**config.mk**
```make
export PLATFORM = asap7
export DESIGN_NAME = pc_alu_unit
export DESIGN_NICKNAME = d
export VERILOG_FILES = /design/src/rtl/pc_alu_unit.sv
export SDC_FILE = /design/constraint.sdc
export NUM_CORES = 1
export LEC_CHECK = 0
export BUFFER_PORTS_ARGS = -buffer_cell BUFx2_ASAP7_75t_R
export CORE_MARGIN = 2
export CORE_UTILIZATION = 29
export CORNER = WC
export DETAILED_ROUTE_END_ITERATION = 12
export GPL_TIMING_DRIVEN = 0
export HOLD_SLACK_MARGIN = 10.0
export PLACE_DENSITY = 0.53
export REMOVE_ABC_BUFFERS = 1
export SYNTH_ARGS = -nofsm -noshare
export SYNTH_HDL_FRONTEND = slang
export SYNTH_SLANG_ARGS = --single-unit
```
**constraint.sdc**
```tcl
# times in ps, capacitances in fF
create_clock -name clk -period 655 [get_ports clk]
set_input_delay 32.75 -clock clk [delete_from_list [all_inputs] [get_ports clk]]
set_output_delay 32.75 -clock clk [all_outputs]
set_load 2 [all_outputs]
```
**src/rtl/pc_alu_unit.sv**
```systemverilog
// pc_alu_unit: two-operand ALU with a zero flag, plus a program counter that
// can increment, take a zero-conditioned relative branch, or load a return
// address.
//
// Ports:
//   clk       in   single clock; all state changes on its rising edge
//   reset     in   synchronous, active-high; clears pc to 0
//   alu_op    in   2-bit operation: 00 add, 01 sub, 10 and, 11 or
//   alu_a     in   operand A
//   alu_b     in   operand B
//   alu_y     out  ALU result (combinational, modulo 2^WIDTH)
//   zero      out  alu_y == 0 (combinational)
//   br_cond   in   branch request; taken only while zero is high
//   jmp       in   unconditional load of ret_addr (beats br_cond)
//   ret_addr  in   return address
//   j_offset  in   two's-complement branch offset
//   pc_jump   out  pc + j_offset (combinational)
//   pc        out  registered program counter
//   alu_carry out  only with PC_ALU_CARRY_EN defined: carry-out of add,
//                  borrow of sub, 0 for and/or
//
// Build option: define PC_ALU_CARRY_EN to add the alu_carry output.
module pc_alu_unit #(
  parameter int unsigned WIDTH = 8
) (
  input  logic             clk,
  input  logic             reset,
  input  logic [1:0]       alu_op,
  input  logic [WIDTH-1:0] alu_a,
  input  logic [WIDTH-1:0] alu_b,
  output logic [WIDTH-1:0] alu_y,
  output logic             zero,
  input  logic             br_cond,
  input  logic             jmp,
  input  logic [WIDTH-1:0] ret_addr,
  input  logic [WIDTH-1:0] j_offset,
  output logic [WIDTH-1:0] pc_jump,
  output logic [WIDTH-1:0] pc
`ifdef PC_ALU_CARRY_EN
  ,
  output logic             alu_carry
`endif
);

  typedef enum logic [1:0] {
    OP_ADD = 2'b00,
    OP_SUB = 2'b01,
    OP_AND = 2'b10,
    OP_OR  = 2'b11
  } alu_op_e;

  alu_op_e          op;
  logic             load;
  logic [WIDTH-1:0] load_val;

  assign op = alu_op_e'(alu_op);

`ifdef PC_ALU_CARRY_EN
  // One extra bit on the add/sub holds the carry-out, or the borrow for sub.
  logic [WIDTH:0] add_ext;
  logic [WIDTH:0] sub_ext;

  assign add_ext = {1'b0, alu_a} + {1'b0, alu_b};
  assign sub_ext = {1'b0, alu_a} - {1'b0, alu_b};

  always_comb begin
    alu_y     = '0;
    alu_carry = 1'b0;
    case (op)
      OP_ADD: begin
        alu_y     = add_ext[WIDTH-1:0];
        alu_carry = add_ext[WIDTH];
      end
      OP_SUB: begin
        alu_y     = sub_ext[WIDTH-1:0];
        alu_carry = sub_ext[WIDTH];
      end
      OP_AND:  alu_y = alu_a & alu_b;
      OP_OR:   alu_y = alu_a | alu_b;
      default: alu_y = '0;
    endcase
  end
`else
  always_comb begin
    alu_y = '0;
    case (op)
      OP_ADD:  alu_y = alu_a + alu_b;
      OP_SUB:  alu_y = alu_a - alu_b;
      OP_AND:  alu_y = alu_a & alu_b;
      OP_OR:   alu_y = alu_a | alu_b;
      default: alu_y = '0;
    endcase
  end
`endif

  assign zero = (alu_y == '0);

  // Two's-complement offset and unsigned add produce identical bits mod 2^WIDTH.
  assign pc_jump = pc + j_offset;

  assign load     = (br_cond & zero) | jmp;
  assign load_val = jmp ? ret_addr : pc_jump;

  always_ff @(posedge clk) begin
    if (reset) begin
      pc <= '0;
    end else if (load) begin
      pc <= load_val;
    end else begin
      pc <= pc + 1'b1;
    end
  end

endmodule

```
# After elaboration in Yosys (flattened, before gate mapping)
# Cells that the tools add are included.
[op_classes] add_sub_neg=4 eq_ne=3 div_mod_pow=0 magnitude_cmp=0 multipliers=0 muxes=3 bitwise=4 shift=0 n_reduce_logical=2
[op_table] cell="$pmux W8 S4" count=1
[op_table] cell="$add A8 B8 Y8" count=2
[op_table] cell="$mux W8" count=2
[op_table] cell="$add A8 B1 Y8 const B" count=1
[op_table] cell="$and A8 B8 Y8" count=1
[op_table] cell="$logic_not A8 Y1" count=1
[op_table] cell="$or A8 B8 Y8" count=1
[op_table] cell="$sub A8 B8 Y8" count=1
[op_table] cell="$eq A2 B2 Y1 const B" count=2
[op_table] cell="$eq A2 B1 Y1 const B" count=1
[op_table] cell="$logic_not A2 Y1" count=1
[op_table] cell="$and A1 B1 Y1" count=1
[op_table] cell="$or A1 B1 Y1" count=1
[totals] inputBits=38 rom_bits=0 elab_cells=17 latchBits=0 output_inout_bits=25 reg_bits=8 mem_count=0 ram_bits=0

# Depth between registers and ports, before layout
# Gate-level depths: netlist of the first run.
[depth] depth_word=6 ltp_mapped=14 mapped_depth_nobuf=12

# Worst setup path before layout of the first run
# Ideal clock, no wire load.
[synth_timing] kind="input to register" startpoint="input alu_op[1]" endpoint="register pc[4]" path_stages=14 arrival_time_ps=660.6 required_time_ps=646.8 setup_ps=8.2 path_slack_ps=-13.8 path_cell_list="INVx1 > BUFx2 > AO21x1 > XNOR2x2 > FAx1 > XNOR2x2 > XNOR2x2 > AO21x1 > AND4x1 > AND4x2 > NAND2x1 > OR4x1 > OA211x2 > BUFx3"
[synth_between] elab_chain_cells=6
[synth_lines] item="start, declared" line="28" rtl="input logic [1:0] alu_op,"
[synth_lines] item="$eq A2 B2 Y1, or another cell as far along" line="86" rtl="case (op)"
[synth_lines] item="$pmux W8 S4 (*)" line="86"
[synth_lines] item="$logic_not A8 Y1 (*)" line="96" rtl="assign zero = (alu_y == '0);"
[synth_lines] item="$and A1 B1 Y1 (*)" line="101" rtl="assign load = (br_cond & zero) | jmp;"
[synth_lines] item="$or A1 B1 Y1 (*)" line="101"
[synth_lines] item="$mux W8 (*)" line="107" rtl="end else if (load) begin"
[synth_lines] item="end signal, assigned" line="108" rtl="pc <= load_val;"
[synth_lines] item="end signal, assigned" line="110" rtl="pc <= pc + 1'b1;"
[synth_lines] item="end, declared" line="38" rtl="output logic [WIDTH-1:0] pc"
# Every way passes the cells marked *; elsewhere a longest branch is shown, timed or not.
# A chain may end at the register's enable or synchronous reset.

# Worst setup path after layout of the first run
[layout_timing] startpoint="input alu_op[0]" endpoint="output zero"
[layout_between] elab_chain_cells=3
[layout_lines] item="$eq A2 B2 Y1, or another cell as far along" line="86"
[layout_lines] item="$pmux W8 S4 (*)" line="86"
[layout_lines] item="$logic_not A8 Y1 (*)" line="96"
[layout_lines] item="end, declared" line="32" rtl="output logic zero,"
# Marks and branches as above.

==> metrics.txt, run 1 <==
outcome finished, final reports clean; Sink Count 8; Hold WC Path Type in2reg; maximum vdd drop ~0.71 mV; Req. time, crit path just over 600 ps; Warnings, synthesis 1; routed len/inst 1.90 µm; crit path DAT just under 600 ps; DP Area 35.4 µm²; Top FF cell, synth DFFHQNx1; final setup TNS 0 ps; number of buffers inserted by port buffering between 60 and 70; Die W roughly 14 µm; maxcap violations 0; crit share post-route ~96%; Starting Density between 20% and 30%; commonest non-fill, non-tap cell in the layout BUFx2; final hold vios 0; Die Y-Extent 14.2 µm; HPWL Detailed between 600 and 700 µm; dpl cells between 300 and 400; largest register by flop count pc; mapped cell area between 30 and 40 µm²; die area 202 µm²; htree depth 1; Max Slew Vio Count 0; worst slew pin tran around 110 ps; M2 Wirelength ~320 µm; Area growth, synth to finish 19.5%; # IOs 63; Leak Pwr between 300 and 400 nW; multi-input logic area between 20 and 25 µm²; crit path buf inv count 2; fin nets ~360; fin crit period around 630 ps; DRT Pass-1 Iters 4; clk_skew roughly 3.6 ps; post-route ant nets 0; final setup margin 26.5 ps; share of layout cells above drive strength 1 48.8%; Rows 37; Final setup viols 0; CTS tree done; WS Path Type in2out; final instance area around 36 µm²; fin cells between 300 and 400; CTS Hold Bufs 0; gpl congestion roughly 0.53; most frequent cells in the layout BUFx2 (67), INVx1 (34), XNOR2x2 (22), AO21x1 (17), NAND2x1 (15); CP startpoint kind input port; most used cell, CP XNOR2x2; Fmax achieved around 1600 MHz; Core Box Area 101 µm²; CP Cell Sequence BUFx2 > AO21x1 > XNOR2x2 > FAx1 > XNOR2x2 > XNOR2x2 > AO21x1 > AND4x1 > AND4x2 > NAND2x1 > NOR2x1 > BUFx2; post-synth cell types 38; final core utilization around 36%; Largest stage delay, worst path around 72 ps; crit-path max FO 17; max FFs per register 8; final hold slack between 15 and 20 ps; Yosys reg bits 8; vias ~2700; Syn Inst Count 270; Clock transition at path regs roughly 23 ps; Antenna Cells 0; Mean Syn Cell Area roughly 0.11 µm²; register area about 2.3 µm²; unrepaired setup endpoints after global routing false; fraction of registers with async set/reset 0%; later-pin clock latency in the skew report 56 ps; slowest CP cell XNOR2x2; FILL cells around 540; part of the Yosys area used for sequential elements between 7 and 8%; Max transition margin between 60% and 70%; Total Power 74.1 µW; clock tree buffer depth 2; largest net degree at the start of global routing 22; M4 wire len slightly below 60 µm; global-route wire length before repair ~1200 µm; Largest regs pc: 8 flops; total power per unit cell area ~2100 nW/µm²; WL final between 700 and 800 µm; delay-heaviest family, CP XOR/XNOR gates; Remaining DRCs 0; grt total ovfl 0; Iter 0 DRT Violations 47; M3 wire len between 300 and 400 µm; Place WS -204 ps; Via density between 6 and 7; total CTS buffers 3; crit end category primary output; Clock Tree Root BUFx2; number of global-route vias before repair 2393; Total GRT Usage under 10%
==> tightest hold or removal path, delay by kind of cell <==
kind,cells,cell delay (ps)
compound gates,1,26
buf+inv,1,22
simple gates,1,14
==> layer usage <==
layer  global-route usage [%]  vias up  share of wire [%]
M2                       10.2     1424                 42
M4                       1.43       44                7.8
M5                       1.48        0                6.2
M3                       8.13      116                 43
M1                          -     1069                  -
M6                          0        0                  0
M7                          0        -                  0
==> cell families after synthesis <==
logic type      share of synthesized area, %
buf+inv                                 9.99
xor+xnor                                12.7
compound gates                          34.7
simple gates                            28.7
fa+ha+maj                               6.13
flops                                   7.72
==> layout make-up <==
type / count / share of cell area [%]
tap: 74 / 5.98
inverter: 36 / 4.60
timing repair inverter: 1 / 0.242
clock buffer: 3 / 0.606
multi-input combinational: 209 / 68.9
sequential: 8 / 6.46
timing repair buffer: 65 / 13.2
==> where the power goes <==
part           switching (mW)  internal (mW)
logic                  0.0258         0.0269
clock network         0.00389        0.00364
registers             0.00109         0.0123
==> final timing paths <==
check,start,endpoint,slack [ps],cells after the start
hold reg to reg,pc[7]$_SDFF_PP0_,pc[7]$_SDFF_PP0_,156,3
setup reg to reg,pc[0]$_SDFF_PP0_,pc[7]$_SDFF_PP0_,102,10
setup / recovery,alu_op[0],zero,27,12
hold / removal,reset,pc[7]$_SDFF_PP0_,20,3
==> synth_stat cells (all sizes together) (3+ instances only) <==
library cell  count  area (µm²)
AND2             14        1.22
AND3             11       0.977
AND4              6       0.627
AO21             17        1.49
AO22              3       0.394
AO221            10        1.46
AO31              5        1.17
AOI211            6        1.05
AOI22             3       0.437
BUF              17        1.44
DFFHQN            8        2.33
INV              36        1.57
MAJ              11        1.44
NAND2            15        1.31
NOR2             14        1.22
OA21              8       0.816
OA211            10        1.17
OA22              3       0.437
OAI21             8       0.933
OR2               6       0.525
OR3              11       0.962
OR4               7       0.714
OR5               3       0.350
XNOR2            22        3.53
==> what timing repair did <==
action                                  CTS  global route
cloned                                    1             0
endpoints found under the setup margin   14             7
gates resized for setup                   6             2
setup buffers                             0             3
pin swaps                                 0             1
(Power assumes the default switching activity.)
==> run 2: changes to the inputs <==
--- a/config.mk
+++ b/config.mk
@@ -6,13 +6,14 @@
 export NUM_CORES = 1
 export LEC_CHECK = 0
 export BUFFER_PORTS_ARGS = -buffer_cell BUFx2_ASAP7_75t_R
+export CAP_MARGIN = 20
 export CORE_MARGIN = 2
-export CORE_UTILIZATION = 29
+export CORE_UTILIZATION = 50
 export CORNER = WC
 export DETAILED_ROUTE_END_ITERATION = 12
 export GPL_TIMING_DRIVEN = 0
 export HOLD_SLACK_MARGIN = 10.0
-export PLACE_DENSITY = 0.53
+export PLACE_DENSITY = 0.81
 export REMOVE_ABC_BUFFERS = 1
 export SYNTH_ARGS = -nofsm -noshare
 export SYNTH_HDL_FRONTEND = slang
==> run 2 against run 1 <==
Clock power about the same. Critical endpoint unchanged. Clock skew shrank 2.3 ps. Final area fell by 2.1%. Fmax shrank 0.51%. Critical path type unchanged. Highest routed layer unchanged. Total power decreased by 0.51%. Final cell count decreased by 5.3%. Count of clock-buffer cells in the layout unchanged.
==> metrics.txt, run 2 (synthesis gave the netlist of run 1 again) <==
Psw 30.6 µW (was 30.8 µW); number of buffers inserted by port buffering 62 (unchanged); Req. time, crit path 622 ps (about the same); crit path buf inv count 3 (was 2); Worst R2R Setup Slack 102 ps (about the same); vias 2666 (was 2653); Die Y-Extent 11.8 µm (was 14.2 µm); Remaining DRCs 0 (unchanged); outcome finished, final reports clean (unchanged); CP Cell Sequence BUFx4f > INVx6 > AO21x1 > XNOR2x2 > FAx1 > XNOR2x2 > XNOR2x2 > AO21x1 > AND4x1 > AND4x2 > NAND2x1 > NOR2x1 > BUFx2 (was BUFx2 > AO21x1 > XNOR2x2 > FAx1 > XNOR2x2 > XNOR2x2 > AO21x1 > AND4x1 > AND4x2 > NAND2x1 > NOR2x1 > BUFx2); Seq pwr share 18.3% (was 18.2%); maximum vdd drop 0.449 mV (was 0.705 mV); Antenna Cells 0 (unchanged); Clock transition at path regs 25 ps (was 23 ps); delay-heaviest family, CP XOR/XNOR gates (unchanged); Gate power share 71.5% (was 71.7%); CTS Hold Bufs 0 (unchanged); grt total ovfl 0 (unchanged); later-pin clock latency in the skew report 55 ps (was 56 ps); worst slew pin tran 111 ps (was 108 ps); die area 139 µm² (was 202 µm²); crit end category primary output (unchanged); largest net degree at the start of global routing 22 (unchanged); largest register by flop count pc (unchanged); clk_skew 1.30 ps (was 3.56 ps); max FFs per register 8 (unchanged); maxcap violations 0 (unchanged); crit-path max FO 21 (was 17); share of layout cells above drive strength 1 48.3% (was 48.8%); DRT Pass-1 Iters 4 (unchanged); Rows 28 (was 37); post-route ant nets 0 (unchanged); Fmax achieved 1580 MHz (was 1590 MHz); Largest stage delay, worst path 70 ps (was 72 ps); clock tree buffer depth 2 (unchanged); Internal 42.7 µW (was 42.9 µW); final instance area 35.4 µm² (was 36.1 µm²); DP Area 34.9 µm² (was 35.4 µm²); Switching Share 41.5% (was 41.6%); Max Slew Vio Count 0 (unchanged); clock share of power 10.2% (about the same); Max transition margin 65.3% (was 66.2%); Hold WC Path Type in2reg (unchanged); slowest CP cell XNOR2x2 (unchanged); crit path DAT 599 ps (was 596 ps); CTS tree done (unchanged); Total Power 73.7 µW (was 74.1 µW); fin nets 361 (was 364); Iter 0 DRT Violations 93 (was 47); number of global-route vias before repair 2395 (was 2393); routed len/inst 1.84 µm (was 1.90 µm); Total GRT Usage 5.85% (was 4.35%); # IOs 63 (unchanged); final setup TNS 0 ps (unchanged); Via density 7.11 (was 6.70); HPWL Detailed 581 µm (was 630 µm); Core Box Area 58.0 µm² (was 101 µm²); final hold vios 0 (unchanged); crit share post-route 96.4% (was 96.0%); global-route wire length before repair 1090 µm (was 1170 µm); gpl congestion 0.542 (was 0.527); Starting Density 52.1% (was 29.8%); unrepaired setup endpoints after global routing false (unchanged); most used cell, CP XNOR2x2 (unchanged); Final setup viols 0 (unchanged); fin crit period 632 ps (was 628 ps); most frequent cells in the layout BUFx2 (64), INVx1 (34), XNOR2x2 (22), AO21x1 (17), NAND2x1 (15) (was BUFx2 (67), INVx1 (34), XNOR2x2 (22), AO21x1 (17), NAND2x1 (15)); Clock Tree Root BUFx2 (unchanged); total power per unit cell area 2090 nW/µm² (was 2050 nW/µm²); htree depth 1 (unchanged); WS Path Type in2out (unchanged); WL final 691 µm (was 753 µm); Area growth, synth to finish 17.0% (was 19.5%); CP startpoint kind input port (unchanged); total CTS buffers 3 (unchanged); Setup Fix Bufs, Post-CTS 0 (unchanged); Sink Count 8 (unchanged); commonest non-fill, non-tap cell in the layout BUFx2 (unchanged); Leak Pwr 369 nW (was 372 nW); Die W 11.8 µm (was 14.2 µm); Largest regs pc: 8 flops (unchanged)
[run 2: layout make-up]
| type | instances | area (µm²) |
|---|---|---|
| Clock buffer | 3 | 0.219 |
| Fill cell | 318 | 22.6 |
| Inverter | 36 | 1.66 |
| Multi-Input combinational cell | 209 | 24.9 |
| Sequential cell | 8 | 2.33 |
| Tap cell | 56 | 1.63 |
| Timing Repair Buffer | 62 | 4.56 |
| Timing Repair inverter | 1 | 0.0875 |
[run 2: worst paths after layout]
path,cells after the start,startpoint,endpoint
setup / recovery,13,alu_op[1],zero
hold / removal,3,reset,pc[7]$_SDFF_PP0_
setup reg to reg,10,pc[0]$_SDFF_PP0_,pc[7]$_SDFF_PP0_
hold reg to reg,3,pc[7]$_SDFF_PP0_,pc[7]$_SDFF_PP0_
[run 2: what timing repair did]
item	in CTS	in global routing
pin swaps	0	0
cloned	1	0
resized for setup	6	2
endpoints found under the setup margin	12	1
endpoints found under the hold margin	0	0
[run 2: through the flow]
| step | setup slack [ps] | cells | util (%) | hold WS (ps) |
|---|---|---|---|---|
| detailed placement | -188 | 371 | 60.2 | 81.1 |
| global placement | -188 | 371 | 60.2 | 81.2 |
| global route | 9.85 | 375 | 61.0 | 17.6 |
| floorplan | -39.3 | 253 | - | 53.0 |
| finish | 23.3 | 375 | 61.0 | 18.8 |
| CTS | 13.1 | 375 | 60.9 | 17.7 |
[run 2: worst reg2reg max path, stage by stage (launching register included)]
cell      delay, ps
DFFHQNx1        101
INVx1            50
AO21x1           44
AO22x1           46
AO221x1          45
OA211x2          59
MAJx2            45
AND2x2           35
OA22x2           39
OA211x2          52
AO21x1           32
[run 2: power by group through the flow]
stage          registers (mW)  logic, mW  clock network [mW]
4_1_cts                0.0135     0.0530             0.00752
2_1_floorplan          0.0137     0.0381                   0
3_5_place_dp           0.0139     0.0527                   0
5_1_grt                0.0136     0.0554             0.00786
6_report               0.0135     0.0527             0.00750
3_3_place_gp           0.0138     0.0522                   0
[run 2: layer usage]
| layer | wire length (µm) | vias up | GRT usage, % | part of all wire [%] |
|---|---|---|---|---|
| M1 | - | 1063 | - | - |
| M5 | 41 | 0 | 2.06 | 5.9 |
| M6 | 0 | 0 | 0 | 0 |
| M4 | 76 | 35 | 1.57 | 11 |
| M2 | 252 | 1385 | 13.3 | 36 |
| M3 | 321 | 183 | 11.4 | 46 |
| M7 | 0 | - | 0 | 0 |
==> run 3: changes to the inputs <==
--- a/config.mk
+++ b/config.mk
@@ -7,6 +7,7 @@
 export LEC_CHECK = 0
 export BUFFER_PORTS_ARGS = -buffer_cell BUFx2_ASAP7_75t_R
 export CAP_MARGIN = 20
+export CORE_ASPECT_RATIO = 1.5
 export CORE_MARGIN = 2
 export CORE_UTILIZATION = 50
 export CORNER = WC
==> run 3 against run 2 <==
Clock skew up 1.1 ps. Hold slack better by 1.6 ps. Final cell count up 3.2%. Clock power down 3.3%. Die area up 0.93%. Via count down 3.6%. Highest routed layer unchanged. Count of clock-buffer cells in the layout unchanged. Combinational power about the same.
==> metrics.txt, run 3 (synthesis gave the netlist of run 1 again) <==
Area growth, synth to finish 18.2% (was 17.0%); routed len/inst 1.75 µm (was 1.84 µm); maximum vdd drop 0.450 mV (was 0.449 mV); Place WS -192 ps (was -188 ps); Via density 6.64 (was 7.11); number of buffers inserted by port buffering 62 (unchanged); share of layout cells above drive strength 1 48.3% (unchanged); fin nets 361 (unchanged); fin crit period 626 ps (was 632 ps); max FFs per register 8 (unchanged); GRT M4 Usage 1.05% (was 1.57%); crit-path max FO 21 (unchanged); DP Area 35.3 µm² (was 34.9 µm²); Die Y-Extent 13.5 µm (was 11.8 µm); most used cell, CP XNOR2x2 (unchanged); CTS Hold Bufs 0 (unchanged); gpl congestion 0.528 (was 0.542); gr busiest metal M3 (was M2); crit path DAT 593 ps (was 599 ps); final setup margin 29.1 ps (was 23.3 ps); crit path buf inv count 3 (unchanged); M3 usage 13.6% (was 11.4%); die area 140 µm² (was 139 µm²); total power per unit cell area 2060 nW/µm² (was 2090 nW/µm²); commonest non-fill, non-tap cell in the layout BUFx2 (unchanged); most frequent cells in the layout BUFx2 (64), INVx1 (34), XNOR2x2 (22), AO21x1 (17), NAND2x1 (15) (unchanged); final hold vios 0 (unchanged); delay-heaviest family, CP XOR/XNOR gates (unchanged); vias 2571 (was 2666); Largest stage delay, worst path 70 ps (about the same); unrepaired setup endpoints after global routing false (unchanged); Max Slew Vio Count 0 (unchanged); largest register by flop count pc (unchanged); outcome finished, final reports clean (unchanged); Iter 0 DRT Violations 78 (was 93); fin cells 387 (was 375); Final setup viols 0 (unchanged); CP startpoint kind input port (unchanged); WL final 676 µm (was 691 µm); Antenna Cells 0 (unchanged); final instance area 35.7 µm² (was 35.4 µm²); total CTS buffers 3 (unchanged); Leak Pwr 369 nW (unchanged); Starting Density 52.5% (was 52.1%); maxcap violations 0 (unchanged); Remaining DRCs 0 (unchanged); HPWL Detailed 599 µm (was 581 µm); M4 wire len 39 µm (was 76 µm); routing usage on M2 9.64% (was 13.3%); Fmax achieved 1600 MHz (was 1580 MHz); Rows 34 (was 28); Clock Tree Root BUFx2 (unchanged); CP Cell Sequence BUFx4f > INVx6 > AO21x1 > XNOR2x2 > FAx1 > XNOR2x2 > XNOR2x2 > AO21x1 > AND4x1 > AND4x2 > NAND2x1 > NOR2x1 > BUFx2 (unchanged); M3 wire len 367 µm (was 321 µm); number of global-route vias before repair 2460 (was 2395); later-pin clock latency in the skew report 54 ps (was 55 ps); final core utilization 62.1% (was 61.0%); DRT Pass-1 Iters 3 (was 4); Max transition margin 66.6% (was 65.3%); M2 Wirelength 216 µm (was 252 µm); CTS tree done (unchanged); Req. time, crit path 622 ps (about the same); Clock transition at path regs 23 ps (was 25 ps); Total GRT Usage 5.72% (was 5.85%); post-route ant nets 0 (unchanged); clk_skew 2.44 ps (was 1.30 ps); dpl cells 383 (was 371); htree depth 1 (unchanged); grt total ovfl 0 (unchanged); # IOs 63 (unchanged); Core Box Area 57.5 µm² (was 58.0 µm²); global-route wire length before repair 1080 µm (was 1090 µm); Total Power 73.4 µW (was 73.7 µW); Sink Count 8 (unchanged); Largest regs pc: 8 flops (unchanged); Die W 10.3 µm (was 11.8 µm); crit share post-route 95.6% (was 96.4%); WS Path Type in2out (unchanged); crit end category primary output (unchanged); largest net degree at the start of global routing 22 (unchanged); clock tree buffer depth 2 (unchanged); Hold WC Path Type in2reg (unchanged); slowest CP cell XNOR2x2 (unchanged); worst slew pin tran 107 ps (was 111 ps)
## run 3: worst min-delay path: stages
cell    delay [ps]
BUFx2           22
NOR3x1          14
AO21x1          26
## run 3: metrics by stage
| step | TNS [ps] | hold WS (ps) |
|---|---|---|
| 2_1_floorplan | -255 | 53.0 |
| 3_3_place_gp | -1632 | 80.7 |
| 3_5_place_dp | -1690 | 82.4 |
| 4_1_cts | 0 | 19.9 |
| 5_1_grt | 0 | 20.5 |
| 6_report | 0 | 20.4 |
## run 3: cell type report
cell class                 instances  area, µm²
timing repair inverter             1     0.0875
multi-input combinational        209       24.9
sequential                         8       2.33
fill                             370       21.8
clock buffer                       3      0.219
inverter                          36       1.66
timing repair buffer              62       4.56
tap                               68       1.98
## run 3: worst paths after layout
check | from | endpoint | slack [ps] | cells past startpoint
min | reset | pc[7]$_SDFF_PP0_ | 20 | 3
min reg2reg | pc[7]$_SDFF_PP0_ | pc[7]$_SDFF_PP0_ | 155 | 3
max reg2reg | pc[0]$_SDFF_PP0_ | pc[7]$_SDFF_PP0_ | 102 | 10
max | alu_op[1] | zero | 29 | 13
## run 3: per-layer routing
| metal | up-vias | part of all wire, % |
|---|---|---|
| M5 | 0 | 7.7 |
| M2 | 1354 | 32 |
| M3 | 116 | 54 |
| M1 | 1063 | - |
| M6 | 0 | 0 |
| M7 | - | 0 |
| M4 | 38 | 5.8 |
## run 3: repair_timing
action | 4_1_cts | 5_1_grt
resized for setup | 6 | 2
setup endpoints to repair | 12 | 1
gates cloned | 1 | 0
setup buffers | 0 | 0
## run 3: power breakdown
group          switching [mW]  internal (mW)
Clock                 0.00362        0.00363
Combinational          0.0256         0.0267
Sequential            0.00107         0.0124
Total                  0.0303         0.0427
